<file path="src/rtl/mips_pipe_ctrl.sv">
// rtl/mips_pipe_ctrl.sv - stall/flush/forwarding control for a parametrised MIPS pipeline
module mips_pipe_ctrl #(
    parameter int STAGES   = 5,
    parameter int BR_STAGE = 3,
    parameter int RA_W     = 5,
    parameter int CNT_W    = 32,
    parameter int FWD_W    = 3
) (
    input  logic              clk,
    input  logic              reset,
    input  logic              id_valid,
    input  logic [RA_W-1:0]   id_rs,
    input  logic [RA_W-1:0]   id_rt,
    input  logic              id_use_rs,
    input  logic              id_use_rt,
    input  logic [RA_W-1:0]   id_rd,
    input  logic              id_regwrite,
    input  logic              id_memread,
    input  logic              br_taken,
    output logic              pc_en,
    output logic              ifid_en,
    output logic [STAGES-1:0] stage_flush,
    output logic              ex_bubble,
    output logic [FWD_W-1:0]  fwd_a_sel,
    output logic [FWD_W-1:0]  fwd_b_sel,
    output logic              wb_valid,
    output logic [CNT_W-1:0]  cnt_retired,
    output logic [CNT_W-1:0]  cnt_stall,
    output logic [CNT_W-1:0]  cnt_flush
);

    // Per-stage tracking for EX (2) through WB (STAGES-1)
    logic [STAGES-1:2] v;
    logic [STAGES-1:2] rw;
    logic [STAGES-1:2] mr;
    logic [RA_W-1:0]   rd [2:STAGES-1];

    // Source operands of the instruction currently in EX
    logic [RA_W-1:0] ex_rs;
    logic [RA_W-1:0] ex_rt;
    logic            ex_use_rs;
    logic            ex_use_rt;

    logic hazard;
    logic br;
    logic stall;
    logic ex_load;

    // Load in EX whose result is needed by the instruction in ID
    always_comb begin
        hazard = id_valid & v[2] & mr[2] & (rd[2] != '0) &
                 ((id_use_rs & (id_rs == rd[2])) | (id_use_rt & (id_rt == rd[2])));
    end

    assign br        = br_taken & v[BR_STAGE];
    assign stall     = hazard & ~br;
    assign ex_load   = id_valid & ~stall & ~br;
    assign pc_en     = ~stall;
    assign ifid_en   = ~stall;
    assign ex_bubble = stall;
    assign wb_valid  = v[STAGES-1];

    // A taken branch kills everything younger than itself, IF/ID up to its own stage
    always_comb begin
        stage_flush = '0;
        for (int k = 1; k <= BR_STAGE; k++) begin
            stage_flush[k] = br;
        end
    end

    // Nearest older writer wins: scan from the oldest stage so the youngest overwrites
    always_comb begin
        fwd_a_sel = '0;
        fwd_b_sel = '0;
        for (int k = STAGES - 1; k >= 3; k--) begin
            if (v[k] && rw[k] && (rd[k] == ex_rs) && (ex_rs != '0) && ex_use_rs) begin
                fwd_a_sel = FWD_W'(k - 2);
            end
            if (v[k] && rw[k] && (rd[k] == ex_rt) && (ex_rt != '0) && ex_use_rt) begin
                fwd_b_sel = FWD_W'(k - 2);
            end
        end
    end

    // Stage state advance; bubbles and flushed slots carry all-zero fields
    always_ff @(posedge clk) begin
        if (reset) begin
            v         <= '0;
            rw        <= '0;
            mr        <= '0;
            ex_rs     <= '0;
            ex_rt     <= '0;
            ex_use_rs <= 1'b0;
            ex_use_rt <= 1'b0;
            for (int k = 2; k < STAGES; k++) begin
                rd[k] <= '0;
            end
        end else begin
            v[2]      <= ex_load;
            rw[2]     <= ex_load & id_regwrite;
            mr[2]     <= ex_load & id_memread;
            rd[2]     <= ex_load ? id_rd : '0;
            ex_rs     <= ex_load ? id_rs : '0;
            ex_rt     <= ex_load ? id_rt : '0;
            ex_use_rs <= ex_load & id_use_rs;
            ex_use_rt <= ex_load & id_use_rt;
            for (int k = 3; k < STAGES; k++) begin
                if (br && (k <= BR_STAGE)) begin
                    v[k]  <= 1'b0;
                    rw[k] <= 1'b0;
                    mr[k] <= 1'b0;
                    rd[k] <= '0;
                end else begin
                    v[k]  <= v[k-1];
                    rw[k] <= rw[k-1];
                    mr[k] <= mr[k-1];
                    rd[k] <= rd[k-1];
                end
            end
        end
    end

    // Saturating event counters
    always_ff @(posedge clk) begin
        if (reset) begin
            cnt_retired <= '0;
            cnt_stall   <= '0;
            cnt_flush   <= '0;
        end else begin
            if (wb_valid && (cnt_retired != '1)) cnt_retired <= cnt_retired + 1'b1;
            if (stall && (cnt_stall != '1))      cnt_stall   <= cnt_stall + 1'b1;
            if (br && (cnt_flush != '1))         cnt_flush   <= cnt_flush + 1'b1;
        end
    end

endmodule
</file>
<file path="config.mk">
export PLATFORM = ihp-sg13g2
export DESIGN_NAME = mips_pipe_ctrl
export DESIGN_NICKNAME = d
export VERILOG_FILES = /design/src/rtl/mips_pipe_ctrl.sv
export SDC_FILE = /design/constraint.sdc
export NUM_CORES = 1
export LEC_CHECK = 0
export BUFFER_PORTS_ARGS = -buffer_cell sg13g2_buf_4
export CAP_MARGIN = 20
export CORE_MARGIN = 20
export CORE_UTILIZATION = 50
export DETAILED_ROUTE_END_ITERATION = 12
export PLACE_DENSITY = 0.77
export SYNTH_ARGS = -nofsm -noshare
export SYNTH_HDL_FRONTEND = slang
export SYNTH_SLANG_ARGS = --single-unit
</file>
<file path="constraint.sdc">
create_clock -name clk -period 1.5 [get_ports clk]
set_input_delay 0.15 -clock clk [delete_from_list [all_inputs] [get_ports clk]]
set_output_delay 0.15 -clock clk [all_outputs]
set_load 0.1 [all_outputs]
</file>
* Yosys cells after proc, flatten, opt, wreduce, memory -nomap -nowiden
Memory sizes are Yosys's and may differ from the RTL's.
Cells that the tools add are included.
** Word-level totals
- RAM bits :: 15
- Flip-flop bits (word level) :: 115
- Output and inout bits :: 111
- Memories kept :: 1
- Word-level logic and storage cells :: 87
- Input port bits :: 23
** Memories
- rd :: words 3, bits a word 5, rd ports 3, clocked after memory_dff 0, wr ports 3, line 36 : logic [RA_W-1:0] rd [2:STAGES-1];
** Operators by class
- Reductions and logical operators :: 22
- Bitwise operators :: 22
- Mux-type cells :: 18
- Eq/ne operators :: 9
- $add $sub $neg :: 3
** Operators with widths (count)
- adder 32 x 1 -> 32 bit (second input constant) :: 3
- != test 32 bit (second input constant) :: 3
- == test 5 bit :: 6
- two-way mux 5 bit :: 5
- logical AND 1 bit :: 17
- nonzero test 5 bit :: 3
- bitwise AND 1 bit :: 14
- two-way mux 1 bit :: 9
- two-way mux 3 bit :: 2
- bitwise OR 1 bit :: 5
- two-way mux 2 bit :: 2
- OR reduction 2 bit :: 2
- inverter 1 bit :: 3

* Depth between registers and ports, before layout
Gate-level depths: netlist (run 1).
An unclocked memory read counts as a cell.
- Depth after elaboration :: 11
- Mapped depth :: 9
- Mapped depth without buffers :: 7

* Worst setup path after synthesis (run 1)
No wires, ideal clock.
- Path kind :: reg-to-output
- From :: mem rd[3][1]
- To :: out fwd_a_sel[1]
- Buffers on the path :: 0
- Required time :: 1350 ps
- Arrival time :: 2624 ps
- Stages on the path, launching flop included :: 5
- Path slack :: -1274 ps
- Cells stage by stage :: dfrbpq_1 -> xnor2_1 -> nand4_1 -> nor4_1 -> nor3_1
** RTL lines
- start: declaration :: line 36
- end: declaration :: line 24 : output logic [FWD_W-1:0] fwd_a_sel,

==> summary.log, run 1 <==
[clock_network] TritonCTS buffer count 49
[global_route] maximum number of pins on one net before global-route repair 17
[cells_and_area] area of all placed cells without fillers 0.01808 mm^2
[logic_synthesis] Synth area leader dfrbpq_1
[cells_and_area] final net count 1115
[clock_network] Clk Latency, worst-skew pair 0.39 ns
[detailed_routing] detail-routed net length per standard cell 23.40 um
[place] Port-buffer cells 129
[critical_path] count of cells along the worst register-to-register path 9
[timing] Rel. slew slack 0.8938
[outcome] status finished with violations
[timing] tightest hold margin 0.1073 ns
[pwr] highest ir drop seen on vdd 12460 uV
[pwr] power density over the cells 530.9 mW/mm^2
[logic_synthesis] share of cell area taken by muxes after synthesis 0.03708
[timing] RSZ-0062 raised after global routing yes
[pwr] Combinational Power Share 0.031
[clock_network] register clock-pin slew on the reported worst setup and hold paths 0.02 ns
[critical_path] Worst Path Required 1.35 ns
[timing] actual slew at the worst max-slew pin 0.2664 ns
[floorplan] cell row count 40
[logic_synthesis] top post-synthesis cells by area dfrbpq_1, nor2_1, xor2_1, xnor2_1, mux2_1
[global_route] via count of the first global-routing pass 5831
[place] Post-Place Setup Slack 0.03241 ns
[logic_synthesis] proportion of synthesized chip area in sequential cells 0.5206
[critical_path] worst r2r src rd[2][4]
[detailed_routing] number of violations reported at the end of detailed-routing iteration 0 361
[global_route] Metal4 Track Usage GR 0
[global_route] global routing's busiest layer Metal2
[logic_synthesis] gate count of the mapped netlist 710
[pwr] share of total power consumed by net switching 0.1563
[pwr] total design power 9.597 mW
[floorplan] overall die width 196.4 um
[cells_and_area] share of the core filled with cells in the final layout 0.7665
[floorplan] number of well taps 0
[timing] Setup violations, final 3
[critical_path] critical path type flip-flop to output pin
[logic_synthesis] Yosys warnings 1
[clock_network] cell chosen for the clock root buf_8
[global_route] first-pass GRT wire length 39100 um
[detailed_routing] Pre-Repair DR Iteration Count 4
[logic_synthesis] XOR/XNOR share of the synthesized area 0.09137
[clock_network] Clock H-tree levels 5
[detailed_routing] number of vias in the routed layout 5841
[critical_path] arrival time of the worst setup path 1.36 ns
[floorplan] core box area 0.02359 mm^2
[timing] final critical-path share of the clock period 1.010
[timing] Worst Skew 0.03644 ns
[pwr] register share of total power 0.497
[logic_synthesis] share of synthesized cell area in and, or, nand and nor gates 0.2895
[logic_synthesis] Cell variety after synth 38
[outcome] failing checks fanout limit, setup timing
[logic_synthesis] area share of the leading cell type in the synthesized netlist 0.5206
[floorplan] effective utilization at floorplan 0.5186
[logic_synthesis] average cell area after synthesis 17.23 um^2
[global_route] routing usage on Metal3 0.1278
[pwr] Internal Power 8.097 mW
[logic_synthesis] combinational family with the most area after synthesis simple AND/OR/NAND/NOR gates
[timing] total count of hold-check failures in the final report 0
[global_route] global route overflow 0
[critical_path] Crit Path Max Fanout 6
[clock_network] buffer levels on the longest clock path 3
[detailed_routing] number of nets still failing antenna checks after routing 0
[logic_synthesis] flip-flop and latch count after synthesis 130
[timing] number of max-fanout violations in the final report 1
[place] DP Cell Count 989
[critical_path] critical path endpoint category output pin
[clock_network] TritonCTS Sinks 130
[critical_path] type of element launching the critical path flip-flop
[global_route] number of antenna violations at the first check in global routing 0
[clock_network] clock tree from TritonCTS done
[floorplan] area enclosed by the die boundary 0.03858 mm^2
[timing] TNS Setup -0.03930 ns
[critical_path] CP startpoint rd[2][4]
[detailed_routing] Routed Wire Length 25740 um
[hold_path] type of the most critical hold path primary input to flip-flop
[cells_and_area] Area growth syn-to-layout 47.79%
[timing] FMAX 660.1 MHz
[place] estimated wirelength of the detail-placed design 18310 um
[pwr] power spent charging and discharging nets 1.500 mW
[detailed_routing] via-per-instance ratio 5.310
[pwr] clock network fraction of total power 0.472
[timing] final-report max-slew violation count 0
[cells_and_area] # diodes 0
[cells_and_area] fraction of final layout cells sized beyond drive strength 1 0.3109
[job] max-cap violations 0
[logic_synthesis] total standard cell area after synthesis 0.01223 mm^2
[global_route] routing usage on Metal2 0.2332
[critical_path] end of the critical path pc_en
[pwr] leakage power of the design 498.6 nW
[critical_path] reg2reg end cnt_stall[26]
[place] routability congestion estimate 0.5286
[critical_path] internal reg-to-reg setup slack 0.05 ns
[detailed_routing] final routed DRC violation total 0
[floorplan] die height 196.4 um
[timing] Final Critical Period 1.515 ns
[cells_and_area] Layout Cells excl Fill 1100
[logic_synthesis] Compound-Gate Fraction of Synth Area 0.02017
[global_route] overall track demand over capacity in global routing 0.08721
[place] cell area after placement 0.01565 mm^2
[floorplan] number of primary I/O pins 134
[timing] worst path setup slack after routing -0.01494 ns
==> routing by layer <==
| layer | routed length [um] | share of wire |
|---|---|---|
| Metal2 | 14860 | 0.58 |
| Metal3 | 10260 | 0.40 |
| Metal5 | 11 | 0.00043 |
| Metal4 | 609 | 0.024 |
==> sequential cells by signal, indices dropped and copies added, names as in the netlist, 3 cells and up <==
register / count
ex_rs: 5
rd: 15
cnt_retired: 32
ex_rt: 5
cnt_flush: 32
v: 3
rw: 3
cnt_stall: 32
==> cells in the final DEF (no fill, tap or decap), types with 20 or more instances in the layout <==
| master | netlist | layout |
|---|---|---|
| nor2b_1 | 30 | 28 |
| xor2_1 | 41 | 41 |
| tiehi | 1 | 130 |
| buf_8 | 0 | 42 |
| dfrbpq_1 | 130 | 35 |
| nand2_1 | 28 | 27 |
| nor4_2 | 2 | 21 |
| dfrbpq_2 | 0 | 95 |
| nor3_1 | 41 | 27 |
| nor2_1 | 99 | 96 |
| buf_4 | 1 | 127 |
| inv_1 | 25 | 27 |
| and2_1 | 41 | 41 |
| dlygate4sd3_1 | 0 | 20 |
| nand3_1 | 28 | 28 |
| mux2_1 | 25 | 25 |
| nand4_1 | 35 | 35 |
| xnor2_1 | 36 | 36 |
| buf_1 | 38 | 83 |
==> power groups by stage <==
stage                     registers [mW]  logic [mW]  clock network [mW]
after floorplan                     4.81       0.161                   0
after global placement              4.80       0.234                   0
after detailed placement            4.80       0.236                   0
after CTS                           4.77       0.273                4.57
after global routing                4.77       0.324                4.78
final                               4.77       0.295                4.53
==> cells in the mapped netlist <==
| library cell | instances |
|---|---|
| a21oi_1 | 14 |
| inv_1 | 25 |
| nand3b_1 | 5 |
| buf_2 | 5 |
| and3_1 | 11 |
| a21o_1 | 1 |
| nor3_1 | 41 |
| xnor2_1 | 36 |
| nor4_1 | 25 |
| and2_1 | 41 |
| o21ai_1 | 9 |
| nand4_1 | 35 |
| or4_1 | 4 |
| nand2b_1 | 2 |
| and4_1 | 15 |
| nand3_1 | 28 |
| nand2_1 | 28 |
| nand2_2 | 1 |
| nor2_2 | 1 |
| inv_2 | 1 |
| buf_1 | 38 |
| nor2_1 | 99 |
| nor4_2 | 2 |
| tielo | 1 |
| or3_1 | 3 |
| nor2b_1 | 30 |
| dfrbpq_1 | 130 |
| tiehi | 1 |
| buf_4 | 1 |
| or2_1 | 4 |
| inv_4 | 1 |
| and4_2 | 1 |
| nor3_2 | 2 |
| mux2_1 | 25 |
| a22oi_1 | 1 |
| a221oi_1 | 1 |
| xor2_1 | 41 |
| or2_2 | 1 |
==> timing repair <==
item,CTS,global route
setup buffers,3,30
endpoints found under the hold margin,19,1
pin swaps,4,26
endpoints found under the setup margin,5,52
gates resized for setup,10,28
hold buffers,19,1
==> worst max-delay path: stages (launching register included) <==
cell and delay (ns):
dfrbpq_2 0.21, xor2_1 0.12, nor4_1 0.15, a22oi_1 0.14
nor2_2 0.12, inv_4 0.07, buf_16 0.09, buf_16 0.08
==> layout make-up <==
cell class | instances | area [um^2]
inverters | 27 | 157.9
clock buffers | 57 | 1562
clock inverters | 2 | 10.89
repair buffers | 243 | 3144
fillers | 962 | 5509
tie cells | 134 | 972.5
multi-input cells | 507 | 5690
flip-flops and latches | 130 | 6541
==> cells by family (layout without fill, tap and decap cells) <==
kind of cell	Yosys count	after routing
AOI/OAI and AO/OA	26	26
xor gates and xnor gates	77	77
muxes	25	25
and+or+nand+nor	379	379
other	2	134
buffers and inverters	71	329
DFF	130	130
==> how the worst min path moves through the flow <==
stage / start / endpoint / slack, ns / depth (start not counted)
after floorplan: id_rt[0] / ex_rt[0] / 0.24 / 1
after global placement: rw[2] / rw[3] / 0.25 / 1
after global routing: br_taken / cnt_flush[2] / 0.04 / 5
after CTS: id_valid / ex_rs[1] / 0.05 / 3
after detailed placement: rw[2] / rw[3] / 0.25 / 1
final: br_taken / cnt_flush[2] / 0.11 / 5
Note: power is estimated with default switching activity, not from simulation.
==> run 2: changes to the inputs <==
--- a/config.mk
+++ b/config.mk
@@ -9,6 +9,6 @@
 export CAP_MARGIN = 20
-export CORE_MARGIN = 20
+export CORE_MARGIN = 22
 export CORE_UTILIZATION = 50
 export DETAILED_ROUTE_END_ITERATION = 12
-export PLACE_DENSITY = 0.77
+export PLACE_DENSITY = 0.74
 export SYNTH_ARGS = -nofsm -noshare
==> constraint.sdc (replaced) <==
create_clock -name clk -period 1.75 [get_ports clk]
set_input_delay 0.175 -clock clk [delete_from_list [all_inputs] [get_ports clk]]
set_output_delay 0.175 -clock clk [all_outputs]
set_load 0.05 [all_outputs]
==> summary.log, run 2 (same netlist as run 1, synthesis figures left out) <==
[outcome] status finished with violations
[outcome] failing checks fanout limit
[clock_network] clock tree from TritonCTS done
[place] Port-buffer cells 129 [unchanged]
[cells_and_area] Area growth syn-to-layout 39.32%
[job] max-cap violations 0 [unchanged]
[floorplan] effective utilization at floorplan 0.5060 [-0.01265]
[timing] RSZ-0062 raised after global routing no
[timing] Setup violations, final 0 [-3]
[timing] FMAX 610.1 MHz
[critical_path] count of cells along the worst register-to-register path 8 [-1]
[detailed_routing] number of nets still failing antenna checks after routing 0 [unchanged]
[cells_and_area] leading registers by flop count cnt_flush (32), cnt_retired (32), cnt_stall (32)
[pwr] total design power 8.094 mW [-16%]
[cells_and_area] Layout Cells excl Fill 1052 [-4.4%]
[detailed_routing] Routed Wire Length 23740 um [-7.8%]
[timing] total count of hold-check failures in the final report 0 [unchanged]
[timing] TNS Setup 0 ns [+0.03930 ns]
[place] routability congestion estimate 0.5395 [+2.1%]
[global_route] maximum number of pins on one net before global-route repair 17 [unchanged]
[critical_path] critical path type primary input to output pin
[timing] Final Critical Period 1.639 ns
[floorplan] cell row count 41 [+2.5%]
[clock_network] buffer levels on the longest clock path 3 [unchanged]
[clock_network] cell chosen for the clock root buf_8
[clock_network] Clock H-tree levels 5 [unchanged]
[timing] Rel. slew slack 0.8657 [-0.02810]
[global_route] overall track demand over capacity in global routing 0.08124 [-0.005975]
[critical_path] CP startpoint id_rs[0]
[timing] Worst Skew 0.01156 ns [-0.02487 ns]
[pwr] power density over the cells 474.9 mW/mm^2 [-11%]
[timing] final critical-path share of the clock period 0.9366
[detailed_routing] via-per-instance ratio 5.286 [-0.45%]
[global_route] global route overflow 0 [unchanged]
[clock_network] Clk Latency, worst-skew pair 0.37 ns [-0.02 ns]
[global_route] number of antenna violations at the first check in global routing 0 [unchanged]
[timing] worst path setup slack after routing 0.1109 ns [+0.1258 ns]
[cells_and_area] commonest cells after routing, fill and taps aside dfrbpq_1, tiehi, buf_4, nor2_1, buf_1
[place] Post-Place Setup Slack 0.1183 ns [+0.08591 ns]
[cells_and_area] fraction of final layout cells sized beyond drive strength 1 0.1873 [-0.1236]
[cells_and_area] filler cell count in the final layout 1107 [+15%]
[clock_network] register clock-pin slew on the reported worst setup and hold paths 0.03 ns [about the same]
[detailed_routing] final routed DRC violation total 0 [unchanged]
[timing] tightest hold margin 0.07276 ns [-0.03456 ns]
[timing] number of max-fanout violations in the final report 1 [unchanged]
[critical_path] internal reg-to-reg setup slack 0.17 ns [+0.12 ns]
[timing] final-report max-slew violation count 0 [unchanged]
[hold_path] type of the most critical hold path primary input to flip-flop
[pwr] highest ir drop seen on vdd 5004 uV [-60%]
[detailed_routing] number of violations reported at the end of detailed-routing iteration 0 266 [-26%]
[critical_path] reg2reg end cnt_stall[31]
[place] DP Cell Count 977 [-1.2%]
[detailed_routing] detail-routed net length per standard cell 22.56 um [-3.6%]
[floorplan] number of primary I/O pins 134 [unchanged]
[cells_and_area] final net count 1075 [-3.6%]
[floorplan] die height 200.4 um [+2.0%]
[cells_and_area] # diodes 0 [unchanged]
[detailed_routing] number of vias in the routed layout 5561 [-4.8%]
[critical_path] critical path endpoint category output pin
[critical_path] arrival time of the worst setup path 1.46 ns [+0.10 ns]
[critical_path] type of element launching the critical path primary input
[floorplan] core box area 0.02418 mm^2 [+2.5%]
[clock_network] TritonCTS buffer count 49 [unchanged]
[critical_path] Worst Path Required 1.57 ns [+0.22 ns]
[place] estimated wirelength of the detail-placed design 18180 um [-0.71%]
[detailed_routing] Pre-Repair DR Iteration Count 5 [+1]
[pwr] leakage power of the design 573.2 nW [+15%]
[floorplan] area enclosed by the die boundary 0.04017 mm^2 [+4.1%]
[global_route] first-pass GRT wire length 37420 um [-4.3%]
[clock_network] TritonCTS Sinks 130 [unchanged]
[floorplan] number of well taps 0 [unchanged]
[floorplan] overall die width 200.4 um [+2.0%]
[timing] actual slew at the worst max-slew pin 0.3368 ns [+0.07047 ns]
[critical_path] Crit Path Max Fanout 8 [+2]
[critical_path] worst r2r src cnt_stall[1]
[global_route] via count of the first global-routing pass 5690 [-2.4%]
[critical_path] end of the critical path ifid_en
## run 2: what timing repair did
| item | 4_1_cts | 5_1_grt |
|---|---|---|
| pin swaps | 0 | 2 |
| setup endpoints to repair | 1 | 17 |
| hold buffers | 19 | 0 |
| resized for setup | 1 | 4 |
| hold endpoints to repair | 19 | 0 |
| setup buffers | 0 | 5 |
## run 2: routing by layer
| layer | up-vias | track usage | wire (um) |
|---|---|---|---|
| Metal1 | 3082 | - | - |
| Metal4 | 0 | 0 | 270 |
| Metal2 | 2409 | 0.2088 | 13280 |
| Metal3 | 70 | 0.1257 | 10180 |
| Metal5 | - | 0 | 0 |
## run 2: per-stage QoR
stage / utilization / instance area [um^2]
after global placement: 0.6258 / 15130
after floorplan: - / 13210
after global routing: 0.7049 / 17040
after detailed placement: 0.6258 / 15130
after CTS: 0.7015 / 16960
final: 0.7049 / 17040
## run 2: cell type report
class	count	area [um^2]	area share
clock buffer	49	1504	0.08826
multi-input combinational	507	5411	0.3175
clock inverter	2	10.89	0.0006388
tie	134	972.5	0.05706
inverter	27	154.2	0.009049
timing repair buffer	203	2622	0.1538
sequential	130	6369	0.3737
## run 2: worst min-delay path by stage
| stage | cells after the start | endpoint | slack, ns | from |
|---|---|---|---|---|
| floorplan | 1 | rw[3] | 0.24 | rw[2] |
| global placement | 1 | rw[3] | 0.25 | rw[2] |
| detailed placement | 1 | rw[3] | 0.25 | rw[2] |
| CTS | 3 | cnt_stall[1] | 0.06 | reset |
| global route | 3 | cnt_stall[1] | 0.06 | reset |
| finish | 3 | cnt_stall[1] | 0.07 | reset |
## run 2: power breakdown
| part | switching, mW | total, mW | internal, mW |
|---|---|---|---|
| sequential | 0.0172 | 4.08 | 4.06 |
| clock | 1.09 | 3.79 | 2.71 |
| combinational | 0.125 | 0.224 | 0.0991 |
## run 2: critical path: stages
cell and delay, ns:
dlygate4sd3_1 0.36, buf_4 0.08, xor2_1 0.10, nor4_1 0.16, a22oi_1 0.17, nor2_2 0.09, inv_2 0.09, buf_1 0.12
buf_4 0.12
